==> src/rtl/load_store_unit.sv <==
// load_store_unit: memory-access stage between execute and a word-only data RAM.
// Handles byte/half/word loads (sign or zero extended) and stores; sub-word
// stores go through a read-modify-write. One request in flight at a time.
// Build option: define LSU_MISALIGN_TRAP_EN to reject misaligned half/word
// accesses with resp_err; otherwise they are force-aligned and proceed.
//
// Handshake: a request is accepted on a rising edge where req_valid and
// req_ready are both 1; req_ready is 1 only in IDLE, and req_valid is ignored
// elsewhere. resp_valid is a single-cycle pulse with no backpressure, and
// resp_rdata/resp_err are meaningful only while it is high.
module load_store_unit #(
  parameter int depth = 1024,
  localparam int AW = $clog2(depth)
) (
  input  logic          CLK,
  input  logic          RST_N,
  input  logic          req_valid,
  output logic          req_ready,
  input  logic          req_write,
  input  logic [1:0]    req_size,
  input  logic          req_unsigned,
  input  logic [31:0]   req_addr,
  input  logic [31:0]   req_wdata,
  output logic          resp_valid,
  output logic [31:0]   resp_rdata,
  output logic          resp_err,
  output logic          MemWrite,
  output logic          MemRead,
  output logic [AW-1:0] address,
  output logic [31:0]   write_data,
  input  logic [31:0]   read_data,
  output logic [1:0]    dbg_state
);

  typedef enum logic [1:0] {
    S_IDLE     = 2'd0,
    S_ACCESS   = 2'd1,
    S_MERGE_WR = 2'd2,
    S_RESP     = 2'd3
  } state_t;

  localparam logic [1:0] SZ_BYTE = 2'b00;
  localparam logic [1:0] SZ_HALF = 2'b01;
  localparam logic [1:0] SZ_WORD = 2'b10;

  state_t        state_q, state_d;
  logic [AW+1:0] addr_q, addr_d;
  logic [1:0]    size_q, size_d;
  logic          write_q, write_d;
  logic          uns_q, uns_d;
  logic [31:0]   wdata_q, wdata_d;
  logic [31:0]   merge_q, merge_d;
  logic [31:0]   rdata_q, rdata_d;
  logic          err_q, err_d;

  logic [1:0]    off;
  logic          err_w;
  logic [31:0]   load_ext;
  logic [31:0]   merged;
  logic [7:0]    lane_b;
  logic [15:0]   lane_h;

  // Address bits above the RAM range are intentionally dropped (address wraps).
  logic unused_addr_hi;
  assign unused_addr_hi = ^req_addr[31:AW+2];

  assign off = addr_q[1:0];

  // Request classification: which registered requests are rejected.
  always_comb begin
`ifdef LSU_MISALIGN_TRAP_EN
    err_w = (size_q == 2'b11) ||
            ((size_q == SZ_HALF) && off[0]) ||
            ((size_q == SZ_WORD) && (off != 2'b00));
`else
    err_w = (size_q == 2'b11);
`endif
  end

  // Load lane extraction and extension; half uses addr[1] only, word ignores offset.
  always_comb begin
    lane_b   = read_data[{off, 3'b000} +: 8];
    lane_h   = off[1] ? read_data[31:16] : read_data[15:0];
    load_ext = read_data;
    case (size_q)
      SZ_BYTE: load_ext = uns_q ? {24'd0, lane_b} : {{24{lane_b[7]}}, lane_b};
      SZ_HALF: load_ext = uns_q ? {16'd0, lane_h} : {{16{lane_h[15]}}, lane_h};
      default: load_ext = read_data;
    endcase
  end

  // Sub-word store merge: replace only the target byte/half of the latched word.
  always_comb begin
    merged = merge_q;
    if (size_q == SZ_BYTE) merged[{off, 3'b000} +: 8] = wdata_q[7:0];
    else                   merged[{off[1], 4'b0000} +: 16] = wdata_q[15:0];
  end

  // State and datapath registers.
  always_ff @(posedge CLK or negedge RST_N) begin
    if (!RST_N) begin
      state_q <= S_IDLE;
      addr_q  <= '0;
      size_q  <= '0;
      write_q <= 1'b0;
      uns_q   <= 1'b0;
      wdata_q <= '0;
      merge_q <= '0;
      rdata_q <= '0;
      err_q   <= 1'b0;
    end else begin
      state_q <= state_d;
      addr_q  <= addr_d;
      size_q  <= size_d;
      write_q <= write_d;
      uns_q   <= uns_d;
      wdata_q <= wdata_d;
      merge_q <= merge_d;
      rdata_q <= rdata_d;
      err_q   <= err_d;
    end
  end

  // Next-state logic.
  always_comb begin
    state_d = state_q;
    case (state_q)
      S_IDLE:     if (req_valid) state_d = S_ACCESS;
      S_ACCESS:   state_d = (!err_w && write_q && (size_q != SZ_WORD)) ? S_MERGE_WR : S_RESP;
      S_MERGE_WR: state_d = S_RESP;
      default:    state_d = S_IDLE;
    endcase
  end

  // Datapath next values: capture request, latch load result / merge word.
  always_comb begin
    addr_d  = addr_q;
    size_d  = size_q;
    write_d = write_q;
    uns_d   = uns_q;
    wdata_d = wdata_q;
    merge_d = merge_q;
    rdata_d = rdata_q;
    err_d   = err_q;
    if (state_q == S_IDLE && req_valid) begin
      addr_d  = req_addr[AW+1:0];
      size_d  = req_size;
      write_d = req_write;
      uns_d   = req_unsigned;
      wdata_d = req_wdata;
    end
    if (state_q == S_ACCESS) begin
      err_d   = err_w;
      rdata_d = (!err_w && !write_q) ? load_ext : 32'd0;
      if (!err_w && write_q && (size_q != SZ_WORD)) merge_d = read_data;
    end
  end

  // Outputs decoded from state; strobes drop as soon as reset forces IDLE.
  always_comb begin
    req_ready  = (state_q == S_IDLE);
    resp_valid = (state_q == S_RESP);
    resp_rdata = rdata_q;
    resp_err   = err_q;
    MemRead    = 1'b0;
    MemWrite   = 1'b0;
    write_data = 32'd0;
    address    = (state_q == S_IDLE) ? '0 : addr_q[AW+1:2];
    dbg_state  = state_q;
    case (state_q)
      S_ACCESS: begin
        if (!err_w) begin
          if (write_q && (size_q == SZ_WORD)) begin
            MemWrite   = 1'b1;
            write_data = wdata_q;
          end else begin
            MemRead = 1'b1;
          end
        end
      end
      S_MERGE_WR: begin
        MemWrite   = 1'b1;
        write_data = merged;
      end
      default: ;
    endcase
  end

endmodule
==> config.mk <==
export PLATFORM = asap7
export DESIGN_NAME = load_store_unit
export DESIGN_NICKNAME = d
export VERILOG_FILES = /design/src/rtl/load_store_unit.sv
export SDC_FILE = /design/constraint.sdc
export NUM_CORES = 1
export LEC_CHECK = 0
export ABC_AREA = 0
export BUFFER_PORTS_ARGS = -buffer_cell BUFx2_ASAP7_75t_R
export CORE_ASPECT_RATIO = 0.8
export CORE_MARGIN = 0.5
export CORE_UTILIZATION = 40
export CORNER = BC
export CTS_CLUSTER_SIZE = 30
export DETAILED_ROUTE_END_ITERATION = 10
export GPL_ROUTABILITY_DRIVEN = 0
export PLACE_DENSITY = 0.74
export SLEW_MARGIN = 15
export SYNTH_ARGS = -nofsm -noshare
export SYNTH_HDL_FRONTEND = slang
export SYNTH_SLANG_ARGS = --single-unit
==> constraint.sdc <==
# times in ps, capacitances in fF
create_clock -name CLK -period 426 [get_ports CLK]
set_clock_uncertainty 10 [all_clocks]
set_input_delay 42.6 -clock CLK [delete_from_list [all_inputs] [get_ports CLK]]
set_output_delay 42.6 -clock CLK [all_outputs]
set_load 2 [all_outputs]
==> results.txt, run 1 <==
Via Count - 8125
maximum resistive drop on vdd - 5.35 mV
cell taking the most area after synthesis - DFFASRHQNx1_ASAP7_75t_R
transition time at the pin with the least slew margin - 262 ps
post_cts resized - 0
CP endpoint kind - output port
max-slew violations - 0
Clk network pwr share - 18.4%
startpoint of the most critical register-to-register path - dbg_state[0]
internal cell power - 1650 uW
Starting Density - 40.4%
endpoint required time on the critical path - 373 ps
GR M4 Demand/Resource - 3.95%
insertion delay to the later sink of the worst-skew pair - 61 ps
area growth from synthesis to layout - 36.2%
cell area after synthesis - 92.1 um2
storage element area - 43.6 um2
Sum Neg Setup Slack - 0 ps
Total Nets Final - 1133
R2R cell count - 6
number of nets with antenna violations after detailed routing - 0
Slowest cell on crit path - OR4x1_ASAP7_75t_R
largest net degree at the start of global routing - 71
detailed-placement wirelength estimate - 1610 um
CP delay by family, top - buffers and inverters
GR Overflow Total - 0
combinational share of power - 50.9%
startpoint of the worst setup timing path - size_q[0]
final number of hold-violating endpoints - 1
top post-synthesis cells by area - DFFASRHQNx1_ASAP7_75t_R, AO21x1_ASAP7_75t_R, NOR2x1_ASAP7_75t_R
WP depth - 6
worst min path class - in -> async
count of yosys warnings during synthesis - 1
footprint of the multi-input gates - 42.3 um2
Relative slew margins - 18.0%
vias in the first global route - 7213
Leakage - 0.0593 uW
standard-cell row count - 50
number of distinct library cells after synthesis - 31
die height - 14.6 um
simple-gate portion of the synthesized area - 14.2%
Clock Path Buffers - 2
WL final - 2450 um
kind of critical path - reg -> out
net switching power of the design - 1080 uW
worst path bufs/invs - 3
XOR/XNOR Fraction of Synth Area - 0%
share of the yosys chip area belonging to registers - 47.3%
share of final-layout standard cells stronger than drive strength 1 - 43.8%
violations in the final reports - hold timing
number of design-rule violations left by the first detailed-router iteration - 215
CTS tree - built
gate count after technology mapping - 618
length of the first detailed-routing pass in iterations - 4
f_max - 2700 MHz
Via-to-Cell Ratio - 7.11
async set-or-reset flop fraction in the synthesized netlist - 100%
Mapped Avg Cell Area - 0.149 um2
run status - finished with violations
DR WL/cell - 2.14 um
Flop pwr share - 30.7%
Final Worst Setup Slack - 55.0 ps
number of setup buffers added after CTS - 0
horizontal die dimension - 18.0 um
pre-CTS setup slack - 125 ps
most heavily used metal layer in global routing - M2
H-Tree Level Count - 4
number of buffers inserted during clock tree synthesis - 17
hold slack - -2.33 ps
overall power after layout - 2720 uW
main combinational cell family by area after synthesis - compound AO/OA/AOI/OAI gates
compound-gate portion of the synthesized area - 31.7%
adder-cell share of the synthesized area - 0%
all-layer global routing usage - 11.3%
crit-path max FO - 17
PD cells - 21700 nW/um2
number of remaining DRC errors - 0
clock period minus final worst setup slack - 371 ps
antenna fix cells - 0
master cell of the clock root buffer - BUFx4_ASAP7_75t_R
Crit path arrival time - 318 ps
max-capacitance violation count - 0
full die area - 262 um2
Boundary Pins - 184
Crit path largest cell delay - 65 ps
switching share of power - 39.5%
dominant synthesized flop cell - DFFASRHQNx1_ASAP7_75t_R
sink count of the clock tree - 115
Synth Register Bits - 115
Post-CTS Hold Buffers - 149
Floorplan Core Area - 228 um2
M3 Use GR - 22.1%
count of final setup violators - 0
M2 GRT Util - 27.0%
setup repair after global routing missed its margin - false
total of fill cells in the finished design - 1165
number of I/O port buffers - 163
clock transition at the register clock pins on the worst setup and hold paths after CTS - 11 ps
ordered list of cells on the worst path - BUFx3 > INVx1 > OR4x1 > OA21x2 > OAI22x1 > BUFx2
share of the synthesized area in the top cell type - 47.3%
setup slack of the worst register-to-register path - 109 ps
global-route wire length before repair - 3690 um
kind of launch point of the worst setup path - flop
share of the clock period used by the worst path after layout - 87.1%
==> layout make-up <==
cell class,count,share of cell area (%)
inverters,40,1.48
multi-input cells,409,33.7
clock inverters,6,0.372
well taps,100,2.32
tie cells,115,4.01
flip-flops and latches,115,34.7
clock buffers,26,3.88
repair buffers,332,19.5
==> worst paths after layout <==
path,to
worst max-delay path,write_data[9]
worst min-delay path,resp_rdata[20]
worst max register to register,merge_q[21]
worst min register to register,resp_err
max in group asynchronous,wdata_q[31]
min in group CLK,merge_q[31]
==> stage by stage <==
step / hold slack (ps) / util (%) / area (um2) / std cells
after floorplan: 15.7 / - / 97.1 / 732
after global placement: 29.8 / 47.5 / 108 / 951
after detailed placement: 30.0 / 47.5 / 108 / 951
after CTS: 0.109 / 54.6 / 125 / 1132
after global routing: -1.03 / 55.0 / 125 / 1143
final: -2.33 / 55.0 / 125 / 1143
==> tightest hold or removal path, stage by stage <==
cell               delay, ps
BUFx2_ASAP7_75t_R         10
BUFx2_ASAP7_75t_R         12
BUFx3_ASAP7_75t_R         34
==> synthesized netlist by cell type (11+ instances only) <==
cell,n
NOR2x1_ASAP7_75t_R,93
AO221x1_ASAP7_75t_R,24
BUFx3_ASAP7_75t_R,11
OA21x2_ASAP7_75t_R,44
AO21x1_ASAP7_75t_R,116
OAI22x1_ASAP7_75t_R,32
BUFx2_ASAP7_75t_R,37
AND2x2_ASAP7_75t_R,22
AO22x1_ASAP7_75t_R,16
DFFASRHQNx1_ASAP7_75t_R,115
INVx1_ASAP7_75t_R,36
==> per-layer routing <==
layer  part of all wire (%)  wire length [um]
M2                       37               894
M3                       48              1170
M4                       13               320
M5                      2.7                65
M6                        0                 0
M7                        0                 0
==> kinds of logic (layout without fill, tap and decap cells) <==
kind of cell,Yosys count,count (layout)
AOI/OAI and AO/OA,262,262
buffers and inverters,93,404
DFF,115,115
other,1,115
and+or+nand+nor,147,147
==> sequential cells by signal, indices dropped and copies added (netlist names) <==
name / count
merge_q: 32
resp_rdata: 32
wdata_q: 32
addr_q: 12
dbg_state: 2
size_q: 2
resp_err: 1
uns_q: 1
write_q: 1
==> power by group through the flow <==
stage	Clock [uW]	Sequential (uW)	Combinational [uW]
floorplan	0	784	1160
global placement	0	839	1330
detailed placement	0	840	1340
CTS	504	833	1370
global route	519	846	1440
finish	501	836	1390
==> cells in the final DEF, fill, tap and decap left out, types with 2 or more instances in the layout <==
| cell | n |
|---|---|
| INVx2_ASAP7_75t_R | 3 |
| DFFASRHQNx1_ASAP7_75t_R | 115 |
| INVx4_ASAP7_75t_R | 2 |
| TIEHIx1_ASAP7_75t_R | 115 |
| INVx3_ASAP7_75t_R | 4 |
| BUFx2_ASAP7_75t_R | 325 |
| NAND2x1_ASAP7_75t_R | 6 |
| BUFx10_ASAP7_75t_R | 16 |
| OR3x1_ASAP7_75t_R | 10 |
| AND3x1_ASAP7_75t_R | 9 |
| OAI22x1_ASAP7_75t_R | 32 |
| AOI21x1_ASAP7_75t_R | 3 |
| AO22x1_ASAP7_75t_R | 16 |
| AO21x1_ASAP7_75t_R | 116 |
| OA22x2_ASAP7_75t_R | 9 |
| OA21x2_ASAP7_75t_R | 44 |
| BUFx3_ASAP7_75t_R | 8 |
| AND2x2_ASAP7_75t_R | 22 |
| AO32x1_ASAP7_75t_R | 8 |
| BUFx6f_ASAP7_75t_R | 2 |
| AO222x2_ASAP7_75t_R | 7 |
| AO221x1_ASAP7_75t_R | 24 |
| OA211x2_ASAP7_75t_R | 2 |
| INVx1_ASAP7_75t_R | 36 |
| BUFx12_ASAP7_75t_R | 4 |
| NOR2x1_ASAP7_75t_R | 93 |
| BUFx8_ASAP7_75t_R | 2 |
No activity file was read; power rests on OpenSTA's default activity.
==> inputs of run 2 (changes only) <==
Settings changed: CTS_BUF_LIST from default to BUFx8_ASAP7_75t_R BUFx16f_ASAP7_75t_R, CTS_CLUSTER_SIZE 30 to 16, PLACE_DENSITY 0.74 to 0.61.
==> results.txt, run 2 (synthesized netlist as in run 1, its figures left out) <==
crit-path max FO - 41 (+24)
f_max - 2740 MHz (+1.8%)
count of final setup violators - 0 (unchanged)
Final Worst Setup Slack - 61.4 ps (+6.44 ps)
Via-to-Cell Ratio - 6.98 (-1.9%)
Clock Path Buffers - 2 (unchanged)
Relative slew margins - 26.5% (+8.4 points)
CTS tree - built
die height - 14.6 um (unchanged)
horizontal die dimension - 18.0 um (unchanged)
pre-CTS setup slack - 122 ps (-3.48 ps)
H-Tree Level Count - 4 (unchanged)
share of final-layout standard cells stronger than drive strength 1 - 42.4% (-1.4 points)
all-layer global routing usage - 11.2% (-0.065 points)
run status - finished, final reports clean
Floorplan Core Area - 228 um2 (unchanged)
transition time at the pin with the least slew margin - 235 ps (-26.9 ps)
Total Nets Final - 1107 (-2.3%)
max-slew violations - 0 (unchanged)
detailed-placement wirelength estimate - 1680 um (+4.4%)
Boundary Pins - 184 (unchanged)
commonest cells after routing, fill and taps aside - BUFx2_ASAP7_75t_R, AO21x1_ASAP7_75t_R, DFFASRHQNx1_ASAP7_75t_R, TIEHIx1_ASAP7_75t_R, NOR2x1_ASAP7_75t_R
insertion delay to the later sink of the worst-skew pair - 58 ps (-3 ps)
number of nets with antenna violations after detailed routing - 0 (unchanged)
vias in the first global route - 7159 (-0.75%)
Slowest cell on crit path - INVx2_ASAP7_75t_R
length of the first detailed-routing pass in iterations - 6 (+2)
Crit path arrival time - 312 ps (-6 ps)
WL final - 2370 um (-3.0%)
clock period minus final worst setup slack - 365 ps (-6.44 ps)
largest net degree at the start of global routing - 83 (+17%)
ordered list of cells on the worst path - BUFx3 > INVx2 > OR3x1 > OA21x2 > OAI22x1 > BUFx2
clock transition at the register clock pins on the worst setup and hold paths after CTS - 10 ps (about the same)
maximum resistive drop on vdd - 7.29 mV (+36%)
worst min path class - in -> reg
global-route wire length before repair - 3680 um (-0.38%)
Via Count - 7792 (-4.1%)
post-placement cell area - 108 um2 (unchanged)
kind of launch point of the worst setup path - flop
Post-Layout Inst Area - 125 um2 (-0.49%)
number of design-rule violations left by the first detailed-router iteration - 183 (-15%)
area growth from synthesis to layout - 35.5%
Crit path largest cell delay - 44 ps (-21 ps)
endpoint required time on the critical path - 373 ps (about the same)
standard-cell row count - 50 (unchanged)
GR Overflow Total - 0 (unchanged)
full die area - 262 um2 (unchanged)
PD cells - 22500 nW/um2 (+3.8%)
post_cts resized - 0 (unchanged)
master cell of the clock root buffer - BUFx8_ASAP7_75t_R
max-capacitance violation count - 0 (unchanged)
number of I/O port buffers - 163 (unchanged)
commonest non-fill, non-tap cell in the layout - BUFx2_ASAP7_75t_R
setup repair after global routing missed its margin - false
sink count of the clock tree - 115 (unchanged)
DR WL/cell - 2.13 um (-0.73%)
antenna fix cells - 0 (unchanged)
share of the clock period used by the worst path after layout - 85.6% (-1.5 points)
kind of critical path - reg -> out
CP endpoint kind - output port
number of buffers inserted during clock tree synthesis - 17 (unchanged)
number of remaining DRC errors - 0 (unchanged)
Starting Density - 40.4% (unchanged)
final number of hold-violating endpoints - 0 (-1)
Leakage - 0.0596 uW (+0.59%)
Sum Neg Setup Slack - 0 ps (unchanged)
## run 2: changes by cell type in the layout (fill, tap and decap cells not counted), sizes merged
cell  change
INV       +9
BUF      -35
## run 2: through the flow
stage / total power [uW] / cells / util, % / hold slack, ps
after CTS: 2820 / 1114 / 54.6 / 0.467
after global placement: 2160 / 951 / 47.5 / 29.9
after floorplan: 1950 / 732 / - / 15.7
after global routing: 2910 / 1117 / 54.7 / 0.145
after detailed placement: 2180 / 951 / 47.5 / 30.5
final: 2810 / 1117 / 54.7 / 3.15
## run 2: area by class of cell
cell class              instances  area [um2]
tie cells                     115        5.03
fillers                      1210         103
inverters                      40        1.85
clock buffers                  17        5.31
flip-flops and latches        115        43.6
clock inverters                15        1.31
well taps                     100        2.92
repair buffers                306        22.6
multi-input cells             409        42.3
## run 2: what timing repair did
item	4_1_cts	5_1_grt
setup buffers	0	0
hold endpoints to repair	80	6
hold buffers	131	3
## run 2: power by group
group	internal, uW	switching, uW
Sequential	643	192
Combinational	677	696
Clock	378	228
Total	1700	1120
## run 2: worst max-delay path, delay by kind of cell, from the launching register on
family,cells,cell delay [ps]
and+or+nand+nor,1,37
buffers and inverters,3,98
DFF,1,39
AOI/OAI and AO/OA,2,51
## run 2: path summary, 6_finish.rpt
kind / startpoint / end / slack (ps) / cells past startpoint
worst max-delay path: addr_q[1] / write_data[8] / 61 / 6
worst min-delay path: read_data[2] / merge_q[2] / 3 / 3
worst max register to register: dbg_state[0] / merge_q[5] / 112 / 7
worst min register to register: resp_err / resp_err / 31 / 1
max in group asynchronous: RST_N / wdata_q[27] / 317 / 3
min in group asynchronous: RST_N / resp_rdata[19] / 6 / 2
## run 2: routing by layer
metal / GRT usage (%) / vias up / wire [um]
M1: - / 2859 / -
M2: 27.0 / 4228 / 916
M3: 21.2 / 604 / 1110
M4: 4.36 / 101 / 273
M5: 2.88 / 0 / 73
M6: 0 / 0 / 0
M7: 0 / - / 0
==> inputs of run 3 (changes only) <==
Settings changed: PLACE_DENSITY 0.61 to 0.68.
==> results.txt, run 3 (synthesized netlist as in run 1, its figures left out) <==
capture point of the worst path - write_data[7]
number of nets with antenna violations after detailed routing - 0 (unchanged)
transition time at the pin with the least slew margin - 169 ps (-66.6 ps)
Relative slew margins - 47.3% (+21 points)
share of final-layout standard cells stronger than drive strength 1 - 42.0% (-0.38 points)
overall power after layout - 2810 uW (-0.11%)
Clock Path Buffers - 2 (unchanged)
vias in the first global route - 7127 (-0.45%)
Post-Layout Inst Area - 125 um2 (-0.26%)
clock transition at the register clock pins on the worst setup and hold paths after CTS - 10 ps (about the same)
setup slack of the worst register-to-register path - 157 ps (+45 ps)
H-Tree Level Count - 4 (unchanged)
count of final setup violators - 0 (unchanged)
final number of hold-violating endpoints - 0 (unchanged)
Final Worst Setup Slack - 75.3 ps (+13.9 ps)
number of I/O port buffers - 163 (unchanged)
Floorplan Core Area - 228 um2 (unchanged)
max-slew violations - 0 (unchanged)
Via-to-Cell Ratio - 7.13 (+2.2%)
WL final - 2400 um (+1.3%)
startpoint of the most critical register-to-register path - addr_q[1]
insertion delay to the later sink of the worst-skew pair - 59 ps (about the same)
crit-path max FO - 13 (-68%)
GR Overflow Total - 0 (unchanged)
all-layer global routing usage - 11.3% (+0.035 points)
standard-cell row count - 50 (unchanged)
post-placement cell area - 109 um2 (+0.21%)
setup repair after global routing missed its margin - false
Sum Neg Setup Slack - 0 ps (unchanged)
worst min path class - in -> reg
Leakage - 0.0595 uW (-0.18%)
horizontal die dimension - 18.0 um (unchanged)
number of design-rule violations left by the first detailed-router iteration - 215 (+17%)
core occupancy in the finished layout - 54.6% (-0.14 points)
Worst R2R End - resp_rdata[16]
largest net degree at the start of global routing - 66 (-20%)
Total Nets Final - 1104 (-0.27%)
length of the first detailed-routing pass in iterations - 4 (-2)
commonest cells after routing, fill and taps aside - BUFx2_ASAP7_75t_R, AO21x1_ASAP7_75t_R, DFFASRHQNx1_ASAP7_75t_R, TIEHIx1_ASAP7_75t_R, NOR2x1_ASAP7_75t_R
DR WL/cell - 2.16 um (+1.7%)
maximum resistive drop on vdd - 7.79 mV (+6.9%)
area growth from synthesis to layout - 35.2%
kind of launch point of the worst setup path - flop
length of routed wiring on M2 - 946 um (+3.3%)
kind of critical path - reg -> out
sink count of the clock tree - 115 (unchanged)
run status - finished, final reports clean
global-route wire length before repair - 3670 um (-0.16%)
commonest non-fill, non-tap cell in the layout - BUFx2_ASAP7_75t_R
max-capacitance violation count - 0 (unchanged)
antenna fix cells - 0 (unchanged)
f_max - 2850 MHz (+4.0%)
number of remaining DRC errors - 0 (unchanged)
number of buffers inserted during clock tree synthesis - 17 (unchanged)
Boundary Pins - 184 (unchanged)
M4 Wirelength - 264 um (-3.3%)
Crit path arrival time - 298 ps (-14 ps)
pre-CTS setup slack - 142 ps (+20.3 ps)
Starting Density - 40.4% (unchanged)
die height - 14.6 um (unchanged)
clock period minus final worst setup slack - 351 ps (-13.9 ps)
CTS tree - built
startpoint of the worst setup timing path - dbg_state[1]
number of setup buffers added after CTS - 0 (unchanged)
Via Count - 7924 (+1.7%)
PD cells - 22600 nW/um2 (+0.14%)
share of the clock period used by the worst path after layout - 82.3% (-3.3 points)
master cell of the clock root buffer - BUFx8_ASAP7_75t_R
length of routed M3 wiring - 1130 um (+2.0%)
R2R cell count - 6 (-1)
detailed-placement wirelength estimate - 1680 um (about the same)
total of fill cells in the finished design - 1237 (+2.2%)
full die area - 262 um2 (unchanged)
CP endpoint kind - output port
endpoint required time on the critical path - 373 ps (about the same)
-- run 3: worst min path at each step --
stage | start | end | slack [ps] | cells past startpoint
finish | req_unsigned | uns_q | 2 | 3
detailed placement | resp_err | resp_err | 30 | 1
global placement | resp_err | resp_err | 30 | 1
global route | req_unsigned | uns_q | 0.2 | 3
floorplan | RST_N | addr_q[0] | 16 | 0
CTS | req_size[1] | size_q[1] | 0.3 | 3
-- run 3: final cells by class --
type / count / area, um2 / area share (%)
Clock buffer: 19 / 5.66 / 4.54
Clock inverter: 11 / 0.773 / 0.620
Inverter: 40 / 1.85 / 1.49
Multi-Input combinational cell: 409 / 42.3 / 34.0
Sequential cell: 115 / 43.6 / 35.0
Tap cell: 100 / 2.92 / 2.34
Tie cell: 115 / 5.03 / 4.04
Timing Repair Buffer: 303 / 22.4 / 18.0
-- run 3: report_power, final --
group	total, uW	internal [uW]	leakage, uW	switching [uW]
Combinational	1380	677	0.0405	705
Sequential	831	644	0.0128	187
Clock	598	389	0.00618	209
Total	2810	1710	0.0595	1100
-- run 3: through the flow --
stage               hold slack, ps  std cells
floorplan                     15.7        732
global placement              29.9        953
detailed placement            30.1        953
CTS                          0.267       1108
global route                 0.153       1112
finish                        1.57       1112
-- run 3: worst max-delay path, cell delays in order (launching register included) --
cell and delay, ps:
DFFASRHQNx1_ASAP7_75t_R 66, INVx2_ASAP7_75t_R 14, NAND2x1_ASAP7_75t_R 58, AO21x1_ASAP7_75t_R 52, OAI22x1_ASAP7_75t_R 18, BUFx2_ASAP7_75t_R 20
-- run 3: layer usage --
| layer | part of all wire (%) | vias up | GRT usage, % |
|---|---|---|---|
| M4 | 11 | 99 | 3.79 |
| M2 | 39 | 4376 | 27.7 |
| M7 | 0 | - | 0 |
| M1 | - | 2851 | - |
| M5 | 2.5 | 0 | 2.37 |
| M3 | 47 | 598 | 21.6 |
| M6 | 0 | 0 | 0 |
-- run 3: what timing repair did --
item | CTS | global route
endpoints found under the hold margin | 90 | 4
gates resized for setup | 0 | 0
hold buffers | 125 | 4
